The PDK used here is ASAP7 with modified .lib files: the timing, capacitance and power values were changed, while the .lef, .gds and wire RC files are unchanged. All results below are for the modified .lib, and differ from what the original PDK gives.

==> src/rtl/weight_server.sv <==
// Dual-port weight store with one-cycle reads, host load and a saturating nibble update FSM.
// The update FSM is built only when WSRV_UPDATE_EN is defined; otherwise upd_busy/upd_done tie to 0.
module weight_server #(
    parameter int              ADDR_W   = 4,
    parameter int              DW       = 8,
    parameter logic [DW-1:0]   INIT_W12 = 8'h12,
    parameter logic [DW-1:0]   INIT_W34 = 8'h21
) (
    input  logic              clk,
    input  logic              rst_n,
    input  logic              w_req,
    input  logic [ADDR_W-1:0] w_addr,
    output logic              w_valid,
    output logic [DW-1:0]     w_data,
    input  logic              wb_req,
    input  logic [ADDR_W-1:0] wb_addr,
    output logic              wb_valid,
    output logic [DW-1:0]     wb_data,
    input  logic              ld_en,
    input  logic [ADDR_W-1:0] ld_addr,
    input  logic [DW-1:0]     ld_data,
    input  logic              upd_req,
    input  logic [ADDR_W-1:0] upd_addr,
    input  logic signed [3:0] upd_delta_hi,
    input  logic signed [3:0] upd_delta_lo,
    output logic              upd_busy,
    output logic              upd_done
);
    localparam int DEPTH = 1 << ADDR_W;

    logic [DW-1:0]     mem_q [DEPTH];
    logic              w_valid_q, wb_valid_q;
    logic [DW-1:0]     w_data_q, wb_data_q;
    logic              upd_we;
    logic [ADDR_W-1:0] upd_waddr;
    logic [DW-1:0]     upd_wdata;

`ifdef WSRV_UPDATE_EN
    localparam logic [1:0] U_IDLE  = 2'd0;
    localparam logic [1:0] U_READ  = 2'd1;
    localparam logic [1:0] U_WRITE = 2'd2;

    logic [1:0]        state_q, state_d;
    logic [ADDR_W-1:0] uaddr_q;
    logic [3:0]        dhi_q, dlo_q;
    logic [DW-1:0]     uval_q;
    logic              done_q;

    function automatic logic [3:0] sat4(input logic [3:0] a, input logic [3:0] d);
        logic signed [4:0] s;
        s = $signed({a[3], a}) + $signed({d[3], d});
        if (s > 5'sd7)       return 4'h7;
        else if (s < -5'sd8) return 4'h8;
        else                 return s[3:0];
    endfunction

    always_comb begin
        state_d = state_q;
        case (state_q)
            U_IDLE:  if (upd_req) state_d = U_READ;
            U_READ:  state_d = U_WRITE;
            default: state_d = U_IDLE;
        endcase
    end

    always_ff @(posedge clk) begin
        if (!rst_n) begin
            state_q <= U_IDLE;
            uaddr_q <= '0;
            dhi_q   <= '0;
            dlo_q   <= '0;
            uval_q  <= '0;
            done_q  <= 1'b0;
        end else begin
            state_q <= state_d;
            done_q  <= (state_q == U_WRITE);
            if (state_q == U_IDLE && upd_req) begin
                uaddr_q <= upd_addr;
                dhi_q   <= upd_delta_hi;
                dlo_q   <= upd_delta_lo;
            end
            // Latched once; a later host load to this address does not refresh it.
            if (state_q == U_READ) uval_q <= mem_q[uaddr_q];
        end
    end

    assign upd_we    = (state_q == U_WRITE);
    assign upd_waddr = uaddr_q;
    assign upd_wdata = {sat4(uval_q[7:4], dhi_q), sat4(uval_q[3:0], dlo_q)};
    assign upd_busy  = (state_q != U_IDLE);
    assign upd_done  = done_q;
`else
    logic unused_upd;
    assign unused_upd = ^{upd_req, upd_addr, upd_delta_hi, upd_delta_lo};
    assign upd_we    = 1'b0;
    assign upd_waddr = '0;
    assign upd_wdata = '0;
    assign upd_busy  = 1'b0;
    assign upd_done  = 1'b0;
`endif

    // Host load wins over the update write on the same address.
    for (genvar gi = 0; gi < DEPTH; gi++) begin : g_mem
        always_ff @(posedge clk) begin
            if (!rst_n)
                mem_q[gi] <= (gi == 0) ? INIT_W12 : (gi == 1) ? INIT_W34 : '0;
            else if (ld_en && ld_addr == ADDR_W'(gi))
                mem_q[gi] <= ld_data;
            else if (upd_we && upd_waddr == ADDR_W'(gi))
                mem_q[gi] <= upd_wdata;
        end
    end

    always_ff @(posedge clk) begin
        if (!rst_n) begin
            w_valid_q  <= 1'b0;
            wb_valid_q <= 1'b0;
            w_data_q   <= '0;
            wb_data_q  <= '0;
        end else begin
            w_valid_q  <= w_req;
            wb_valid_q <= wb_req;
            w_data_q   <= w_req  ? mem_q[w_addr]  : '0;
            wb_data_q  <= wb_req ? mem_q[wb_addr] : '0;
        end
    end

    assign w_valid  = w_valid_q;
    assign w_data   = w_data_q;
    assign wb_valid = wb_valid_q;
    assign wb_data  = wb_data_q;
endmodule

==> config.mk <==
export PLATFORM = asap7
export DESIGN_NAME = weight_server
export DESIGN_NICKNAME = d
export VERILOG_FILES = /design/src/rtl/weight_server.sv
export SDC_FILE = /design/constraint.sdc
export NUM_CORES = 1
export LEC_CHECK = 0
export ABC_AREA = 1
export BUFFER_PORTS_ARGS = -buffer_cell BUFx2_ASAP7_75t_R
export CORE_MARGIN = 3
export CORE_UTILIZATION = 60
export CORNER = WC
export CTS_CLUSTER_DIAMETER = 50
export DETAILED_ROUTE_END_ITERATION = 12
export PLACE_DENSITY = 0.8
export SLEW_MARGIN = 10
export SYNTH_ARGS = -nofsm -noshare
export SYNTH_HDL_FRONTEND = slang
export SYNTH_SLANG_ARGS = --single-unit
export WC_NLDM_LIB_FILES = /design/modified/asap7sc7p5t_AO_RVT_SS_nldm_211120.lib /design/modified/asap7sc7p5t_INVBUF_RVT_SS_nldm_220122.lib /design/modified/asap7sc7p5t_OA_RVT_SS_nldm_211120.lib /design/modified/asap7sc7p5t_SIMPLE_RVT_SS_nldm_211120.lib /design/modified/asap7sc7p5t_SEQ_RVT_SS_nldm_220123.lib
==> constraint.sdc <==
# times in ps, capacitances in fF
create_clock -name clk -period 810 [get_ports clk]
set_clock_uncertainty 20 [all_clocks]
set_input_delay 162 -clock clk [delete_from_list [all_inputs] [get_ports clk]]
set_output_delay 162 -clock clk [all_outputs]
set_load 1 [all_outputs]
==> asap7_excerpts/config.mk <==
# Excerpt of asap7/config.mk
# The design's config.mk overrides what is set with ?=.
export DONT_USE_CELLS          = *x1p*_ASAP7* *xp*_ASAP7*
export DONT_USE_CELLS          += SDF* ICG*
export IO_PLACER_H             ?= M4
export IO_PLACER_V             ?= M5
export PLACE_DENSITY ?= 0.60
export MIN_ROUTING_LAYER       ?= M2
export MIN_CLK_ROUTING_LAYER   ?= M4
export MAX_ROUTING_LAYER       ?= M7
==> asap7_excerpts/tech.lef <==
# Excerpt of asap7/lef/asap7_tech_1x_201209.lef
LAYER M1
  TYPE ROUTING ;
  DIRECTION VERTICAL ;
  PITCH 0.036 ;
  WIDTH 0.018 ;
END M1
LAYER M2
  TYPE ROUTING ;
  DIRECTION HORIZONTAL ;
  WIDTH 0.018 ;
  PITCH 0.045 0.036 ;
END M2
LAYER M3
  TYPE ROUTING ;
  DIRECTION VERTICAL ;
  PITCH 0.036 ;
  WIDTH 0.018 ;
END M3
LAYER M4
  TYPE ROUTING ;
  DIRECTION HORIZONTAL ;
  PITCH 0.048 ;
  WIDTH 0.024 ;
END M4
LAYER M5
  TYPE ROUTING ;
  DIRECTION VERTICAL ;
  PITCH 0.048 ;
  WIDTH 0.024 ;
END M5
LAYER M6
  TYPE ROUTING ;
  DIRECTION HORIZONTAL ;
  PITCH 0.064 ;
  WIDTH 0.032 ;
END M6
LAYER M7
  TYPE ROUTING ;
  DIRECTION VERTICAL ;
  PITCH 0.064 ;
  WIDTH 0.032 ;
  TYPE ROUTING ;
  DIRECTION VERTICAL ;
END M7
# Excerpt of asap7/lef/asap7sc7p5t_28_R_1x_220121a.lef
SITE asap7sc7p5t
  CLASS CORE ;
  SIZE 0.054 BY 0.270 ;
END asap7sc7p5t
==> asap7_excerpts/setRC.tcl <==
# Excerpt of asap7/setRC.tcl
# Resistance in kohm and capacitance in fF, per um of wire. Final timing uses extracted values instead.
set_layer_rc -layer M2 -resistance 4.62311E-02 -capacitance 1.84542E-01
set_layer_rc -layer M3 -resistance 3.63251E-02 -capacitance 1.53955E-01
set_layer_rc -layer M4 -resistance 2.03083E-02 -capacitance 1.89434E-01
set_layer_rc -layer M5 -resistance 1.93005E-02 -capacitance 1.71593E-01
set_layer_rc -layer M6 -resistance 1.18619E-02 -capacitance 1.76146E-01
set_layer_rc -layer M7 -resistance 1.25311E-02 -capacitance 1.47030E-01
set_wire_rc -signal -resistance 3.23151E-02 -capacitance 1.73323E-01
set_wire_rc -clock -resistance 5.13971E-02 -capacitance 1.44549E-01
==> asap7_excerpts/modified/cells.lib <==
/* modified .lib (not the original values) */
/* Excerpt of the modified library that the flow read. Cells: for some kinds of gate, the type with
   the most total area after synthesis of the first run. Some cells of the worst setup path after
   layout of the first run are included. Some of that path's arcs have their delay table, with only
   the index points near the path's slews and loads. Further tables are examples, with their first
   few index points only. Units and nominal conditions, the same in each file, are given once. Other
   cells, attributes and tables are omitted. */
/* /design/modified/asap7sc7p5t_INVBUF_RVT_SS_nldm_220122.lib (modified) */
library (asap7sc7p5t_INVBUF_RVT_SS_nldm_211120) {
  delay_model : table_lookup;
  capacitive_load_unit (1,ff);
  leakage_power_unit : "1pW";
  time_unit : "1ps";
  voltage_unit : "1V";
  input_threshold_pct_fall : 50;
  input_threshold_pct_rise : 50;
  nom_voltage : 0.63;
  output_threshold_pct_fall : 50;
  output_threshold_pct_rise : 50;
  slew_lower_threshold_pct_fall : 10;
  slew_lower_threshold_pct_rise : 10;
  slew_upper_threshold_pct_fall : 90;
  slew_upper_threshold_pct_rise : 90;
  lu_table_template (delay_template_7x7_x1) {
    variable_1 : input_net_transition;
    variable_2 : total_output_net_capacitance;
  }
  cell (BUFx3_ASAP7_75t_R) {
    area : 0.08748;
    leakage_power () {
      value : 2772.27;
    }
    pin (Y) {
      direction : output;
      function : "A";
      max_capacitance : 92.16;
    }
    pin (A) {
      direction : input;
      capacitance : 0.599461;
    }
  }
  cell (BUFx6f_ASAP7_75t_R) {
    area : 0.1458;
    pin (Y) {
      direction : output;
      function : "A";
      max_capacitance : 184.32;
      timing () {
        related_pin : "A";
        timing_sense : positive_unate;
        timing_type : combinational;
        cell_fall (delay_template_7x7_x1) {
          index_1 ("80, 160, 320");
          index_2 ("11.52, 23.04");
          values ( \
            "57.6528, 68.2496", \
            "72.383, 83.4055", \
            "91.3856, 103.014" \
          );
        }
      }
    }
    pin (A) {
      direction : input;
      capacitance : 1.14162;
    }
  }
  cell (INVx1_ASAP7_75t_R) {
    area : 0.04374;
    leakage_power () {
      value : 1074.88;
    }
    pin (Y) {
      direction : output;
      function : "!A";
      max_capacitance : 46.08;
      timing () {
        related_pin : "A";
        timing_sense : negative_unate;
        timing_type : combinational;
        cell_rise (delay_template_7x7_x1) {
          index_1 ("10, 20, 40");
          index_2 ("0.72, 1.44");
          values ( \
            "10.1838, 14.2898", \
            "13.2327, 17.4251", \
            "17.5459, 23.3388" \
          );
        }
      }
    }
    pin (A) {
      direction : input;
      capacitance : 0.694519;
    }
  }
}
/* /design/modified/asap7sc7p5t_OA_RVT_SS_nldm_211120.lib (modified) */
library (asap7sc7p5t_OA_RVT_SS_nldm_211120) {
  lu_table_template (delay_template_7x7_x1) {
    variable_1 : input_net_transition;
    variable_2 : total_output_net_capacitance;
  }
  power_lut_template (power_template_7x7_x1) {
    variable_1 : input_transition_time;
    variable_2 : total_output_net_capacitance;
  }
  cell (OAI22x1_ASAP7_75t_R) {
    area : 0.1458;
    leakage_power () {
      value : 2047.76;
    }
    pin (Y) {
      direction : output;
      function : "(!A1 * !A2) + (!B1 * !B2)";
      max_capacitance : 46.08;
      timing () {
        related_pin : "A1";
        timing_sense : negative_unate;
        timing_type : combinational;
        cell_rise (delay_template_7x7_x1) {
          index_1 ("5, 10, 20");
          index_2 ("0.72, 1.44");
          values ( \
            "15.5642, 20.3807", \
            "16.7702, 21.6391", \
            "19.1489, 23.994" \
          );
        }
      }
      internal_power () {
        related_pin : "B2";
        when : "(!A1 * A2 * !B1)";
        rise_power (power_template_7x7_x1) {
          index_1 ("5, 10, 20");
          index_2 ("0.72, 1.44");
          values ( \
            "0.331961, 0.333013", \
            "0.327914, 0.328451", \
            "0.324529, 0.323382" \
          );
        }
      }
    }
    pin (A1) {
      direction : input;
      capacitance : 1.43024;
    }
    pin (A2) {
      direction : input;
      capacitance : 1.63095;
    }
    pin (B1) {
      direction : input;
      capacitance : 1.30525;
    }
    pin (B2) {
      direction : input;
      capacitance : 1.50578;
    }
  }
}
/* /design/modified/asap7sc7p5t_SIMPLE_RVT_SS_nldm_211120.lib (modified) */
library (asap7sc7p5t_SIMPLE_RVT_SS_nldm_211120) {
  lu_table_template (delay_template_7x7_x1) {
    variable_1 : input_net_transition;
    variable_2 : total_output_net_capacitance;
  }
  power_lut_template (power_template_7x7_x1) {
    variable_1 : input_transition_time;
    variable_2 : total_output_net_capacitance;
  }
  cell (AND4x1_ASAP7_75t_R) {
    area : 0.10206;
    leakage_power () {
      value : 1992.1;
    }
    pin (Y) {
      direction : output;
      function : "(A * B * C * D)";
      max_capacitance : 46.08;
      timing () {
        related_pin : "A";
        timing_sense : positive_unate;
        timing_type : combinational;
        cell_rise (delay_template_7x7_x1) {
          index_1 ("5, 10, 20");
          index_2 ("0.72, 1.44, 2.88");
          values ( \
            "50.1539, 58.4924, 72.6427", \
            "51.4831, 59.792, 73.8367", \
            "54.4872, 62.8033, 76.8675" \
          );
        }
      }
    }
    pin (A) {
      direction : input;
      capacitance : 0.624959;
    }
    pin (B) {
      direction : input;
      capacitance : 0.577363;
    }
    pin (C) {
      direction : input;
      capacitance : 0.573259;
    }
    pin (D) {
      direction : input;
      capacitance : 0.594924;
    }
  }
  cell (NAND2x1_ASAP7_75t_R) {
    area : 0.08748;
    pin (Y) {
      direction : output;
      function : "(!A) + (!B)";
      max_capacitance : 46.08;
      timing () {
        related_pin : "B";
        timing_sense : negative_unate;
        timing_type : combinational;
        cell_fall (delay_template_7x7_x1) {
          index_1 ("10, 20, 40");
          index_2 ("0.72, 1.44, 2.88");
          values ( \
            "8.23584, 10.7151, 15.6089", \
            "10.5123, 13.3373, 18.228", \
            "13.5691, 17.4485, 23.5557" \
          );
        }
      }
    }
    pin (A) {
      direction : input;
      capacitance : 0.869405;
    }
    pin (B) {
      direction : input;
      capacitance : 0.868977;
    }
  }
  cell (NAND3x1_ASAP7_75t_R) {
    area : 0.16038;
    leakage_power () {
      value : 1674.47;
    }
    pin (Y) {
      direction : output;
      function : "(!A) + (!B) + (!C)";
      max_capacitance : 46.08;
      timing () {
        related_pin : "A";
        timing_sense : negative_unate;
        timing_type : combinational;
        cell_fall (delay_template_7x7_x1) {
          index_1 ("20, 40, 80, 160");
          index_2 ("0.72, 1.44, 2.88");
          values ( \
            "10.9356, 13.628, 18.4335", \
            "13.7802, 17.4232, 23.3442", \
            "17.0777, 22.14, 30.146", \
            "20.6954, 27.5773, 38.5272" \
          );
        }
      }
      internal_power () {
        related_pin : "C";
        rise_power (power_template_7x7_x1) {
          index_1 ("5, 10");
          index_2 ("0.72, 1.44");
          values ( \
            "0.366891, 0.367237", \
            "0.363595, 0.363884" \
          );
        }
      }
    }
    pin (A) {
      direction : input;
      capacitance : 1.13298;
    }
    pin (B) {
      direction : input;
      capacitance : 1.10084;
    }
    pin (C) {
      direction : input;
      capacitance : 1.05212;
    }
  }
  cell (NOR2x2_ASAP7_75t_R) {
    area : 0.1458;
    leakage_power () {
      value : 4706.8;
    }
    pin (Y) {
      direction : output;
      function : "(!A * !B)";
      max_capacitance : 92.16;
      timing () {
        related_pin : "A";
        timing_sense : negative_unate;
        timing_type : combinational;
        cell_rise (delay_template_7x7_x1) {
          index_1 ("5, 10");
          index_2 ("1.44, 2.88");
          values ( \
            "15.7462, 21.0734", \
            "17.5767, 22.9409" \
          );
        }
      }
    }
    pin (A) {
      direction : input;
      capacitance : 2.28076;
    }
    pin (B) {
      direction : input;
      capacitance : 2.4283;
    }
  }
  cell (OR3x1_ASAP7_75t_R) {
    area : 0.08748;
    leakage_power () {
      value : 1285.86;
    }
    pin (Y) {
      direction : output;
      function : "(A) + (B) + (C)";
      max_capacitance : 46.08;
      timing () {
        related_pin : "A";
        timing_sense : positive_unate;
        timing_type : combinational;
        cell_rise (delay_template_7x7_x1) {
          index_1 ("5, 10, 20");
          index_2 ("0.72, 1.44, 2.88");
          values ( \
            "17.1332, 21.4737, 29.7909", \
            "18.6864, 23.0482, 31.4046", \
            "21.784, 26.1227, 34.3841" \
          );
        }
      }
    }
    pin (A) {
      direction : input;
      capacitance : 0.631556;
    }
    pin (B) {
      direction : input;
      capacitance : 0.587538;
    }
    pin (C) {
      direction : input;
      capacitance : 0.588138;
    }
  }
  cell (TIELOx1_ASAP7_75t_R) {
    area : 0.04374;
    leakage_power () {
      value : 2.68135;
    }
    pin (L) {
      direction : output;
      function : "0";
    }
  }
}
/* /design/modified/asap7sc7p5t_SEQ_RVT_SS_nldm_220123.lib (modified) */
library (asap7sc7p5t_SEQ_RVT_SS_nldm_220123) {
  lu_table_template (delay_template_7x7) {
    variable_1 : input_net_transition;
    variable_2 : total_output_net_capacitance;
  }
  power_lut_template (passive_power_template_7x1) {
    variable_1 : input_transition_time;
  }
  cell (DFFHQNx1_ASAP7_75t_R) {
    area : 0.2916;
    leakage_power () {
      value : 3714.92;
    }
    pin (QN) {
      direction : output;
      function : "IQN";
      max_capacitance : 46.08;
      timing () {
        related_pin : "CLK";
        timing_sense : non_unate;
        timing_type : rising_edge;
        cell_rise (delay_template_7x7) {
          index_1 ("5, 10, 20");
          index_2 ("0.72, 1.44");
          values ( \
            "50.9812, 56.6357", \
            "52.3184, 57.969", \
            "55.0417, 60.6887" \
          );
        }
      }
    }
    pin (CLK) {
      direction : input;
      capacitance : 0.535966;
      internal_power () {
        when : "(!D * !QN)";
        fall_power (passive_power_template_7x1) {
          index_1 ("5, 10, 20");
          values ( \
            "0.564128, 0.561499, 0.556377" \
          );
        }
      }
    }
    pin (D) {
      direction : input;
      capacitance : 0.629671;
    }
    ff (IQN,IQNN) {
      clocked_on : "CLK";
      next_state : "!D";
    }
  }
}
(results with the modified .lib)
Yosys cells after proc, flatten, opt, wreduce, memory -nomap -nowiden
Memory sizes are Yosys's and may differ from the RTL's. A register that Yosys moved wholly into a read port is not among the register bits.
Index checks and enable logic that the tools add are counted.
{ "op_classes": {"eq_ne": 15, "muxes": 65, "n_bitwise": 16, "reduce_logical": 21} }
{ "ops": {"columns": ["operator", "n"], "rows": [
  ["2-to-1 mux 8 bit", 16],
  ["2-to-1 mux 1 bit", 49],
  ["== test 4 bit, second input constant", 8],
  ["== test 4 x 3 -> 1 bit, second input constant", 4],
  ["logical AND 1 bit", 16],
  ["bitwise OR 1 bit", 16],
  ["== test 4 x 2 -> 1 bit, second input constant", 2],
  ["== test 4 x 1 -> 1 bit, second input constant", 1],
  ["logical NOT 4 bit", 1],
  ["AND reduction 2 bit", 2],
  ["logical NOT 1 bit", 2]
]} }
{ "word_totals": {"reg_bits": 2, "ramBits": 128, "output_inout_bits": 20, "wordCells": 120, "memories": 1} }
{ "memory_table": {"columns": ["name", "words", "word_bits", "rd", "rd_ports_with_merged_regs", "wr", "line_no", "text"], "rows": [
  ["mem_q", 16, 8, 2, 2, 16, "31", "logic [DW-1:0] mem_q [DEPTH];"]
]} }

Depth between registers and ports, before layout
Gate-level depths: netlist of the first run.
{ "depth": {"word_depth": 6, "mapped_depth": 10} }

Worst setup path before layout of the first run
No wires, ideal clock.
{ "synth_path": {"path_kind": "input port to flip-flop", "start": "in rst_n", "end": "mem mem_q[14][0]", "setup_time_ps": 23.2, "arrival_time_ps": 364.3, "t_required_ps": 766.8, "setup_slack_ps": 402.5, "cell_stages": 6, "n_path_buf": 3, "cell_sequence": "BUFx3 -> INVx2 -> BUFx3 -> OR3x1 -> BUFx3 -> OAI22x1"} }
{ "synth_rtl": {"columns": ["item", "line_no", "text"], "rows": [
  ["start, declared", "10", "input logic rst_n,"],
  ["end, declared", "31", null]
]} }

The excerpt's cells in the synthesized netlist of the first run
{ "synth_cells_by_type": {"columns": ["lib_cell", "n", "area_um2"], "rows": [
  ["NAND3x1", 280, 44.906],
  ["DFFHQNx1", 146, 42.574],
  ["NAND2x1", 388, 33.942],
  ["OAI22x1", 52, 7.582],
  ["INVx1", 110, 4.811],
  ["OR3x1", 51, 4.461],
  ["BUFx3", 46, 4.024],
  ["NOR2x2", 2, 0.292],
  ["AND4x1", 2, 0.204],
  ["BUFx6f", 1, 0.146],
  ["TIELOx1", 1, 0.044],
  ["types not in the excerpt (8)", 106, 9.594],
  ["total", 1185, 152.580]
]} }

Worst setup path after layout of the first run, arc by arc
Extracted parasitics: loads include the wires, and delays are computed at the effective capacitance, not at the whole load.
{ "layout_path_start": {"path_kind": "input port to flip-flop", "port_arrival_ps": 162.0} }
{ "layout_arcs": {"columns": ["lib_cell", "arc", "edge_in_out", "input_wire_delay_ps", "input_slew_ps", "fanout", "output_load_fF", "cell_delay_ps", "t_out_ps"], "rows": [
  ["BUFx3", "A->Y", "rise->rise", 0.1, 0.3, 17, 21.86, 63.5, 225.6],
  ["INVx2", "A->Y", "rise->fall", 2.2, 123.6, 25, 33.86, 109.7, 337.6],
  ["BUFx6f", "A->Y", "fall->fall", 11.1, 175.9, 16, 18.57, 80.0, 428.7],
  ["NAND2x1", "B->Y", "fall->rise", 2.7, 48.6, 1, 1.22, 22.6, 454.0],
  ["NAND3x1", "A->Y", "rise->fall", 0.1, 26.7, 1, 1.20, 13.8, 468.0],
  ["NAND3x1", "B->Y", "fall->rise", 0.1, 35.7, 1, 1.69, 26.9, 495.0],
  ["NAND3x1", "A->Y", "rise->fall", 0.2, 54.6, 1, 1.36, 18.6, 513.9],
  ["NAND2x1", "A->Y", "fall->rise", 0.2, 26.7, 1, 1.44, 21.2, 535.3],
  ["NAND2x1", "B->Y", "rise->fall", 0.2, 25.3, 1, 0.75, 11.5, 547.0],
  ["INVx1", "A->Y", "fall->rise", 0.1, 19.0, 1, 0.72, 12.9, 559.9]
]} }
{ "layout_capture": {"arrival_time_ps": 560.0, "t_required_ps": 898.0, "setup_slack_ps": 338.1} }

(results with the modified .lib)
==> results.sh, run 1 <==
export IMPL_die_w_um=21.9
export IMPL_avgSynthCellArea_um2=0.129
export IMPL_ctsHoldBuffers=0
export IMPL_seqPwrFrac_pct=49.7
export IMPL_fmax_mhz=2120
export IMPL_fill_cells=1291
export IMPL_startpoint="w_addr[1]"
export IMPL_ys_seq_area_share_pct=27.9
export IMPL_yosysTopAreaCell="NAND3x1"
export IMPL_viasPerCell=7.64
export IMPL_ys_seq_elements=146
export IMPL_intPower_w=0.000306
export IMPL_insertion_delay_ps=134
export IMPL_holdCritPathClass="reg -> reg"
export IMPL_r2r_slack_ps=556
export IMPL_fin_nets=1212
export IMPL_drt_pass1_iterations=6
export IMPL_final_cells=1300
export IMPL_drtAntennaViolNets=0
export IMPL_fin_util_pct=63.8
export IMPL_synth_warnings=1
export IMPL_post_drt_wl_per_cell_um=2.59
export IMPL_clkTransAtPathRegs_ps=26
export IMPL_setup_viol=0
export IMPL_fp_dieArea_um2=482
export IMPL_layout_area_overhead_vs_synth_pct=3.99
export IMPL_cts_buffer_depth=2
export IMPL_powerDensity_mw_per_mm2=2770
export IMPL_worstMarginPinSlew_ps=260
export IMPL_relSlewSlack_pct=18.9
export IMPL_p_clk_share_pct=33.4
export IMPL_cp_end_kind="flop"
export IMPL_p_sw_share_pct=29.9
export IMPL_overflow=0
export IMPL_io_buffers=42
export IMPL_gp_congestion=0.568
export IMPL_vdd_drop_max_uv=1210
export IMPL_cap_violations=0
export IMPL_worstPathMaxFanout=25
export IMPL_grt_pass1_wl_um=5010
export IMPL_cts_tree="done"
export IMPL_endpoint="w_data[2]"
export IMPL_grt_pass1_vias=8855
export IMPL_finalHoldViolations=0
export IMPL_worst_ep_required_time_ps=898
export IMPL_die_h_um=21.9
export IMPL_hp_start="mem_q[1][7]"
export IMPL_r2r_start="mem_q[3][5]"
export IMPL_core_rowCount=58
export IMPL_netlist_area_um2=153
export IMPL_rsz0062_at_grt="no"
export IMPL_vias=9933
export IMPL_cts_made_buffers=17
export IMPL_cp_arrival_ps=560
export IMPL_diodes=0
export IMPL_clock_root_buffer="BUFx4"
export IMPL_crit_type="in -> reg"
export IMPL_cts_max_level=4
export IMPL_tns_ps=0
export IMPL_cts_num_sinks=146
export IMPL_cp_start_kind="input port"
export IMPL_finalPower_w=0.000439
export IMPL_finalCritPeriodShare_pct=58.3
export IMPL_dp_cells=1271
export IMPL_wl_m2_um=1250
export IMPL_synth_area_top_cells="NAND3x1 29%, DFFHQNx1 28%, NAND2x1 22%, OAI22x1 5.0%, INVx1 3.2%"
export IMPL_track_usage_pct=8.30
export IMPL_r2r_cells=7
export IMPL_cts_setup_buffers=0
export IMPL_fin_hold_ws_ps=49.6
export IMPL_drt_total_wl_um=3370
export IMPL_drc=0
export IMPL_num_io_pins=58
export IMPL_drive_gt1_share_pct=10.4
export IMPL_status="finished, final reports clean"
export IMPL_place_hpwl_um=2400
export IMPL_rr_endpoint="w_data[5]"
export IMPL_m3_length_um=1660
export IMPL_p_comb_share_pct=16.8
export IMPL_finalCriticalPeriod_ps=472
export IMPL_switching_power_w=0.000131
export IMPL_initial_core_util_pct=61.4
export IMPL_leakagePower_nw=1890
export IMPL_core_area_um2=249
export IMPL_synth_cell_types=19
export IMPL_final_max_slew_viol_count=0
export IMPL_drtIter0Drc=185
export IMPL_synth_top_area_share_pct=29.4
export IMPL_synthesis_instances=1185
export IMPL_grt_max_degree=57
export IMPL_wl_m4_um=417
export IMPL_cts_resized=0
-- per-layer routing --
layer  part of all wire [%]  global-route usage [%]
M2                       37                    19.2
M3                       49                    16.8
M4                       12                    2.60
M5                      1.5                    1.52
M6                        0                       0
M7                        0                       0
-- worst min-delay path by stage --
stage / to / cells after the start
2_1_floorplan: mem_q[0][0] / 1
3_3_place_gp: mem_q[9][2] / 1
3_5_place_dp: mem_q[4][4] / 1
4_1_cts: mem_q[4][4] / 1
5_1_grt: mem_q[15][3] / 3
6_report: mem_q[1][7] / 1
-- cells by family after synthesis --
family / synth area share [%]
flops: 27.9
compound gates: 6.88
other cells: 0.0287
simple gates: 56.4
buf+inv: 8.81
-- sequential cells by signal, indices dropped and copies added, names as in the netlist --
name,flops
mem_q,128
w_data,8
wb_valid,1
wb_data,8
w_valid,1
-- cell type report --
cell class	count	area (µm²)	share of cell area [%]
timing repair buffer	60	4.99	3.14
clock inverter	6	0.496	0.312
clock buffer	23	4.59	2.89
tap	116	3.38	2.13
sequential	146	42.6	26.8
inverter	130	6.04	3.80
multi-input combinational	817	96.5	60.8
tie	2	0.0875	0.0551
-- critical path, cell delays in order --
cell and delay (ps):
BUFx3 64, INVx2 110, BUFx6f 80, NAND2x1 23, NAND3x1 14, NAND3x1 27, NAND3x1 19, NAND2x1 21
NAND2x1 11, INVx1 13
-- power by group through the flow --
stage | registers, W | clock network [W] | logic (W)
after global routing | 0.000219 | 0.000152 | 0.0000768
final | 0.000219 | 0.000147 | 0.0000740
after global placement | 0.000226 | 0 | 0.0000728
after CTS | 0.000219 | 0.000146 | 0.0000736
after floorplan | 0.000226 | 0 | 0.0000632
after detailed placement | 0.000226 | 0 | 0.0000734
-- layout by cell type (no fill, tap or decap) --
cell	n
NAND2x1	388
NAND3x1	280
DFFHQNx1	146
INVx1	109
OAI22x1	52
OR3x1	51
BUFx2	46
OAI21x1	25
INVx2	20
BUFx10	16
NAND2x2	11
BUFx6f	7
OR4x1	6
BUFx5	5
INVx3	3
BUFx4	3
BUFx12f	3
INVx4	3
BUFx3	3
NOR2x2	2
AND4x1	2
TIELOx1	2
INVx6	1
-- Yosys cell counts --
cell,n
AND4x1,2
BUFx2,42
BUFx3,46
BUFx4,1
BUFx4f,1
BUFx6f,1
DFFHQNx1,146
INVx1,110
INVx2,19
INVx3,1
NAND2x1,388
NAND2x2,11
NAND3x1,280
NOR2x2,2
OAI21x1,25
OAI22x1,52
OR3x1,51
OR4x1,6
TIELOx1,1
-- through the flow --
step	area [µm²]	setup WS (ps)
global placement	154	217
finish	159	338
CTS	159	348
global route	159	335
floorplan	153	403
detailed placement	154	214
(Power assumes the default switching activity.)
==> run 2: changes to the inputs <==
Settings changed: ABC_AREA 1 to 0, CORE_UTILIZATION 60 to 55, PLACE_DENSITY 0.8 to 0.78.
Clock period 810 ps to 390 ps, I/O delays scaled along.
(results with the modified .lib)
==> run 2 against run 1 <==
Net effect: utilization increased by 1.5 points; non-clock buffer count increased by 74; sequential share of layout area increased by 6.6 points; clock power increased by 120%; synthesized cell count decreased by 25%; register-to-register slack got worse by 520 ps; sequential cell count unchanged; combinational power increased by 81%; final cell count decreased by 15%; critical path type is now reg -> reg; largest cell class unchanged.
==> results.sh, run 2 <==
export IMPL_setup_viol=0
export IMPL_async_flop_share_pct=0
export IMPL_clock_root_buffer="BUFx4"
export IMPL_placed_cell_area_um2=121
export IMPL_wl_m2_um=1020
export IMPL_layout_area_overhead_vs_synth_pct=14.7
export IMPL_powerDensity_mw_per_mm2=7130
export IMPL_cts_max_level=4
export IMPL_synth_cell_types=30
export IMPL_crit_type="reg -> reg"
export IMPL_final_area_um2=127
export IMPL_drtIter0Drc=215
export IMPL_netlist_area_um2=111
export IMPL_cts_made_buffers=17
export IMPL_cts_buffer_depth=2
export IMPL_fill_cells=981
export IMPL_drc=0
export IMPL_synth_top_area_share_pct=38.4
export IMPL_drive_gt1_share_pct=34.0
export IMPL_finalHoldViolations=0
export IMPL_core_rowCount=51
export IMPL_ys_seq_elements=146
export IMPL_r2r_slack_ps=36
export IMPL_die_w_um=20.2
export IMPL_place_hpwl_um=2040
export IMPL_leakagePower_nw=1710
export IMPL_r2r_cells=5
export IMPL_cp_start_kind="flop"
export IMPL_largest_register="mem_q"
export IMPL_worst_ep_required_time_ps=481
export IMPL_cp_end_kind="flop"
export IMPL_wl_m4_um=343
export IMPL_avgSynthCellArea_um2=0.126
export IMPL_drt_pass1_iterations=4
export IMPL_worstMarginPinSlew_ps=121
export IMPL_vdd_drop_max_uv=3500
export IMPL_diodes=0
export IMPL_layout_commonest_cell="INVx1"
export IMPL_layout_common_cells="154 x INVx1, 146 x DFFHQNx1, 138 x AO22x1"
export IMPL_vias=8502
export IMPL_fin_hold_ws_ps=6.68
export IMPL_cap_violations=0
export IMPL_initial_core_util_pct=57.0
export IMPL_min_delay_path_depth=2
export IMPL_rr_endpoint="wb_data[0]"
export IMPL_grt_pass1_wl_um=4130
export IMPL_track_usage_pct=8.00
export IMPL_drtAntennaViolNets=0
export IMPL_fin_nets=1024
export IMPL_fmax_mhz=2820
export IMPL_place_ws_ps=-50.2
export IMPL_finalCritPeriodShare_pct=90.8
export IMPL_num_io_pins=58
export IMPL_viasPerCell=7.73
export IMPL_io_buffers=42
export IMPL_insertion_delay_ps=134
export IMPL_hold_end="mem_q[12][6]"
export IMPL_grt_max_degree=29
export IMPL_ys_top_cells_by_count="154 x INVx1, 146 x DFFHQNx1, 138 x AO22x1, 123 x AO21x1, 120 x AND2x2"
export IMPL_finalCriticalPeriod_ps=354
export IMPL_status="finished, final reports clean"
export IMPL_r2r_start="mem_q[1][0]"
export IMPL_grt_pass1_vias=7661
export IMPL_worstPathMaxFanout=3
export IMPL_final_cells=1100
export IMPL_synth_area_top_cells="DFFHQNx1 38%, AO22x1 16%, AO21x1 9.7%, AND2x2 9.5%, INVx1 6.1%"
export IMPL_clkTransAtPathRegs_ps=28
export IMPL_holdCritPathClass="in -> reg"
export IMPL_largest_reg_flops=128
export IMPL_setup_slack_ps=35.8
export IMPL_gp_congestion=0.614
export IMPL_regArea_um2=42.6
export IMPL_cts_num_sinks=146
export IMPL_hp_start="ld_data[6]"
export IMPL_synth_most_common_cell="INVx1"
export IMPL_fp_dieArea_um2=408
export IMPL_cts_tree="done"
export IMPL_dp_cells=1063
export IMPL_cp_arrival_ps=445
export IMPL_rsz0062_at_grt="no"
export IMPL_relSlewSlack_pct=62.0
export IMPL_core_area_um2=195
export IMPL_synth_warnings=1
export IMPL_synthesis_instances=884
export IMPL_drt_total_wl_um=2740
export IMPL_m3_length_um=1290
export IMPL_die_h_um=20.2
export IMPL_overflow=0
export IMPL_final_max_slew_viol_count=0
export IMPL_synth_top_flop_cell="DFFHQNx1"
export IMPL_multiInputGateArea_um2=56.6
export IMPL_ys_seq_area_share_pct=38.4
export IMPL_yosysTopAreaCell="DFFHQNx1"
export IMPL_post_drt_wl_per_cell_um=2.49
==> run 2: changes by cell type after synthesis, sizes merged, moves of 16 or more <==
cell	change
AND2	+125
AND3	+17
AO21	+123
AO22	+138
BUF	-39
INV	+28
NAND2	-376
NAND3	-280
OA21	+16
OA211	+16
OAI21	-25
OAI22	-40
OR3	-47
==> run 2: logic make-up after synthesis <==
kind of cell | after synthesis | share of synthesized area [%]
AOI/OAI and AO/OA | 344 | 36.1
buffers and inverters | 210 | 10.6
and+or+nand+nor | 183 | 14.8
DFF | 146 | 38.4
other | 1 | 0.0394
==> run 2: through the flow <==
step | utilization, % | TNS (ps) | power (W)
after detailed placement | 62.3 | -1108 | 0.000600
after CTS | 65.3 | 0 | 0.000905
final | 65.3 | 0 | 0.000907
after floorplan | - | 0 | 0.000573
after global routing | 65.3 | 0 | 0.000923
after global placement | 62.3 | -926 | 0.000600
==> run 2: worst max-delay path, cell delays in order, from the launching register on <==
cell,delay (ps)
DFFHQNx1,74
AND2x2,53
AO21x1,39
AO22x1,50
AO221x1,69
OAI22x1,25
==> run 2: area by class of cell <==
cell class / instances / area share, %
Timing Repair Buffer: 134 / 9.84
Inverter: 158 / 5.50
Multi-Input combinational cell: 527 / 44.4
Tie cell: 2 / 0.0687
Sequential cell: 146 / 33.5
Clock buffer: 24 / 3.81
Tap cell: 102 / 2.34
Clock inverter: 7 / 0.538
==> run 2: metal layers <==
layer	GRT usage (%)	vias to the layer above	part of all wire, %
M7	0	-	0
M6	0	0	0.22
M5	1.84	2	2.7
M4	2.82	65	13
M3	15.9	561	47
M2	18.1	4596	37
M1	-	3278	-
==> run 2: how the worst max path moves through the flow <==
stage                      from          to  slack [ps]
CTS                 mem_q[1][0]  wb_data[0]          38
global route        mem_q[1][0]  wb_data[0]          30
global placement     wb_addr[0]  wb_data[5]         -48
floorplan             w_addr[0]   w_data[4]           3
detailed placement   wb_addr[0]  wb_data[7]         -50
finish              mem_q[1][0]  wb_data[0]          36
==> run 2: what timing repair did <==
action                                 4_1_cts  5_1_grt
setup buffers                                0        0
hold buffers                                 4        2
resized for setup                            0        0
endpoints found under the hold margin        3        2
==> run 2: power breakdown <==
| part | switching [W] | internal [W] | leakage (nW) |
|---|---|---|---|
| registers | 0.00000454 | 0.000448 | 442 |
| logic | 0.0000665 | 0.0000667 | 1150 |
| clock network | 0.000164 | 0.000156 | 116 |
| total | 0.000235 | 0.000671 | 1710 |
==> run 3: changes to the inputs <==
Settings changed: CORE_ASPECT_RATIO from default to 1.5, CORE_UTILIZATION 55 to 35, PLACE_DENSITY 0.78 to default.
(results with the modified .lib)
==> run 3 against run 2 <==
Net effect: clock-buffer cell count fell by 2; first-iteration DRC count fell by 38%; combinational power barely moved; register-to-register slack got worse by 3 ps; non-clock buffer count fell by 8; critical path type unchanged; global-route usage fell by 1.6 points; sequential cell count did not move; routed wire length rose by 13%; highest routed layer is now M5; worst setup slack got worse by 3.3 ps.
==> results.sh, run 3 (synthesis results as in run 2) <==
export IMPL_die_w_um=20.5
export IMPL_finalCritPeriodShare_pct=91.6
export IMPL_cp_end_kind="flop"
export IMPL_cts_resized=0
export IMPL_vdd_drop_max_uv=3750
export IMPL_placed_cell_area_um2=122
export IMPL_wl_m4_um=201
export IMPL_gp_congestion=0.567
export IMPL_initial_core_util_pct=36.0
export IMPL_diodes=0
export IMPL_switching_power_w=0.000253
export IMPL_drive_gt1_share_pct=33.5
export IMPL_finalCriticalPeriod_ps=357
export IMPL_insertion_delay_ps=124
export IMPL_largest_register="mem_q"
export IMPL_grt_max_degree=25
export IMPL_drc=0
export IMPL_fill_cells=1487
export IMPL_powerDensity_mw_per_mm2=7490
export IMPL_cap_violations=0
export IMPL_drt_pass1_iterations=4
export IMPL_core_rowCount=79
export IMPL_overflow=0
export IMPL_cp_start_kind="flop"
export IMPL_core_area_um2=309
export IMPL_viasPerCell=7.30
export IMPL_cts_num_sinks=146
export IMPL_largest_reg_flops=128
export IMPL_drtAntennaViolNets=0
export IMPL_layout_area_overhead_vs_synth_pct=16.8
export IMPL_place_hpwl_um=2310
export IMPL_clkTransAtPathRegs_ps=22
export IMPL_drtIter0Drc=133
export IMPL_worst_ep_required_time_ps=466
export IMPL_relSlewSlack_pct=64.7
export IMPL_p_clk_share_pct=39.5
export IMPL_cts_buffer_depth=2
export IMPL_startpoint="mem_q[7][0]"
export IMPL_layout_common_cells="154 x INVx1, 146 x DFFHQNx1, 138 x AO22x1"
export IMPL_worstMarginPinSlew_ps=113
export IMPL_path_buf_inv=0
export IMPL_p_sw_share_pct=26.1
export IMPL_cp_arrival_ps=434
export IMPL_r2r_start="mem_q[7][0]"
export IMPL_crit_path_top_delay_cell="AO221x1"
export IMPL_cpLargestDelayFamily="compound AO/OA/AOI/OAI gates"
export IMPL_cts_made_buffers=17
export IMPL_m3_length_um=1630
export IMPL_final_max_slew_viol_count=0
export IMPL_status="finished, final reports clean"
export IMPL_track_usage_pct=6.41
export IMPL_crit_type="reg -> reg"
export IMPL_finalHoldViolations=0
export IMPL_fin_nets=1016
export IMPL_grt_pass1_vias=7559
export IMPL_cpPeakStageDelay_ps=76
export IMPL_worstPathMaxFanout=3
export IMPL_vias=8392
export IMPL_cts_setup_buffers=0
export IMPL_cts_tree="done"
export IMPL_regArea_um2=42.6
export IMPL_cts_max_level=4
export IMPL_fin_hold_ws_ps=6.57
export IMPL_wl_m2_um=1100
export IMPL_intPower_w=0.000716
export IMPL_fmax_mhz=2800
export IMPL_grt_pass1_wl_um=4490
export IMPL_clock_root_buffer="BUFx8"
export IMPL_num_io_pins=58
export IMPL_die_h_um=27.8
export IMPL_drt_total_wl_um=3090
export IMPL_layout_commonest_cell="INVx1"
export IMPL_fp_dieArea_um2=571
export IMPL_p_comb_share_pct=13.8
export IMPL_io_buffers=42
export IMPL_holdCritPathClass="in -> reg"
export IMPL_final_area_um2=130
export IMPL_ctsHoldBuffers=2
export IMPL_post_drt_wl_per_cell_um=2.69
export IMPL_rsz0062_at_grt="no"
export IMPL_multiInputGateArea_um2=56.6
export IMPL_seqPwrFrac_pct=46.7
export IMPL_cp_cell_sequence="AND2x2 > AO21x1 > AO22x1 > AO221x1 > OAI22x1"
export IMPL_hp_start="rst_n"
export IMPL_leakagePower_nw=1740
export IMPL_setup_viol=0
==> run 3: cell count changes in the layout (fill, tap and decap cells not counted), sizes merged <==
cell,change
INV,+2
CKINVDC,+1
BUF,-10
==> run 3: through the flow <==
stage	std cells	utilization (%)	setup WS, ps	power, W	TNS, ps
4_1_cts	1149	42.0	36.9	0.000974	0
5_1_grt	1149	42.0	25.5	0.000991	0
2_1_floorplan	885	-	3.14	0.000573	0
6_report	1149	42.0	32.6	0.000971	0
3_3_place_gp	1115	39.6	-66.4	0.000601	-1707
3_5_place_dp	1115	39.6	-66.8	0.000601	-1991
==> run 3: worst register-to-register path, stage delays in order (launching register included) <==
cell and delay, ps:
DFFHQNx1 67, AND2x2 49, AO21x1 39, AO22x1 52, AO221x1 76, OAI22x1 31
==> run 3: worst paths after layout <==
kind	to	slack [ps]	depth (start not counted)
hold reg to reg	mem_q[1][0]	52	1
hold / removal	wb_valid	7	2
setup reg to reg	w_data[0]	33	5
setup / recovery	w_data[0]	33	5
==> run 3: area by class of cell <==
class                      instances  area share, %
multi-input combinational        527           43.6
sequential                       146           32.8
timing repair buffer             126           9.00
inverter                         158           5.40
clock buffer                      22           4.65
tap                              158           3.55
clock inverter                    10          0.855
tie                                2         0.0675
==> run 3: metal layers <==
layer,part of all wire [%],up-vias,track usage (%)
M7,0,-,0
M4,6.5,77,1.27
M2,36,4650,12.5
M3,53,402,14.4
M5,5.2,0,2.79
M6,0,0,0
M1,-,3263,-
==> run 3: power by group through the flow <==
stage               clock network [W]  logic, W  registers (W)
floorplan                           0  0.000106       0.000467
global placement                    0  0.000133       0.000468
detailed placement                  0  0.000133       0.000468
CTS                          0.000387  0.000134       0.000454
global route                 0.000398  0.000139       0.000454
finish                       0.000384  0.000134       0.000454
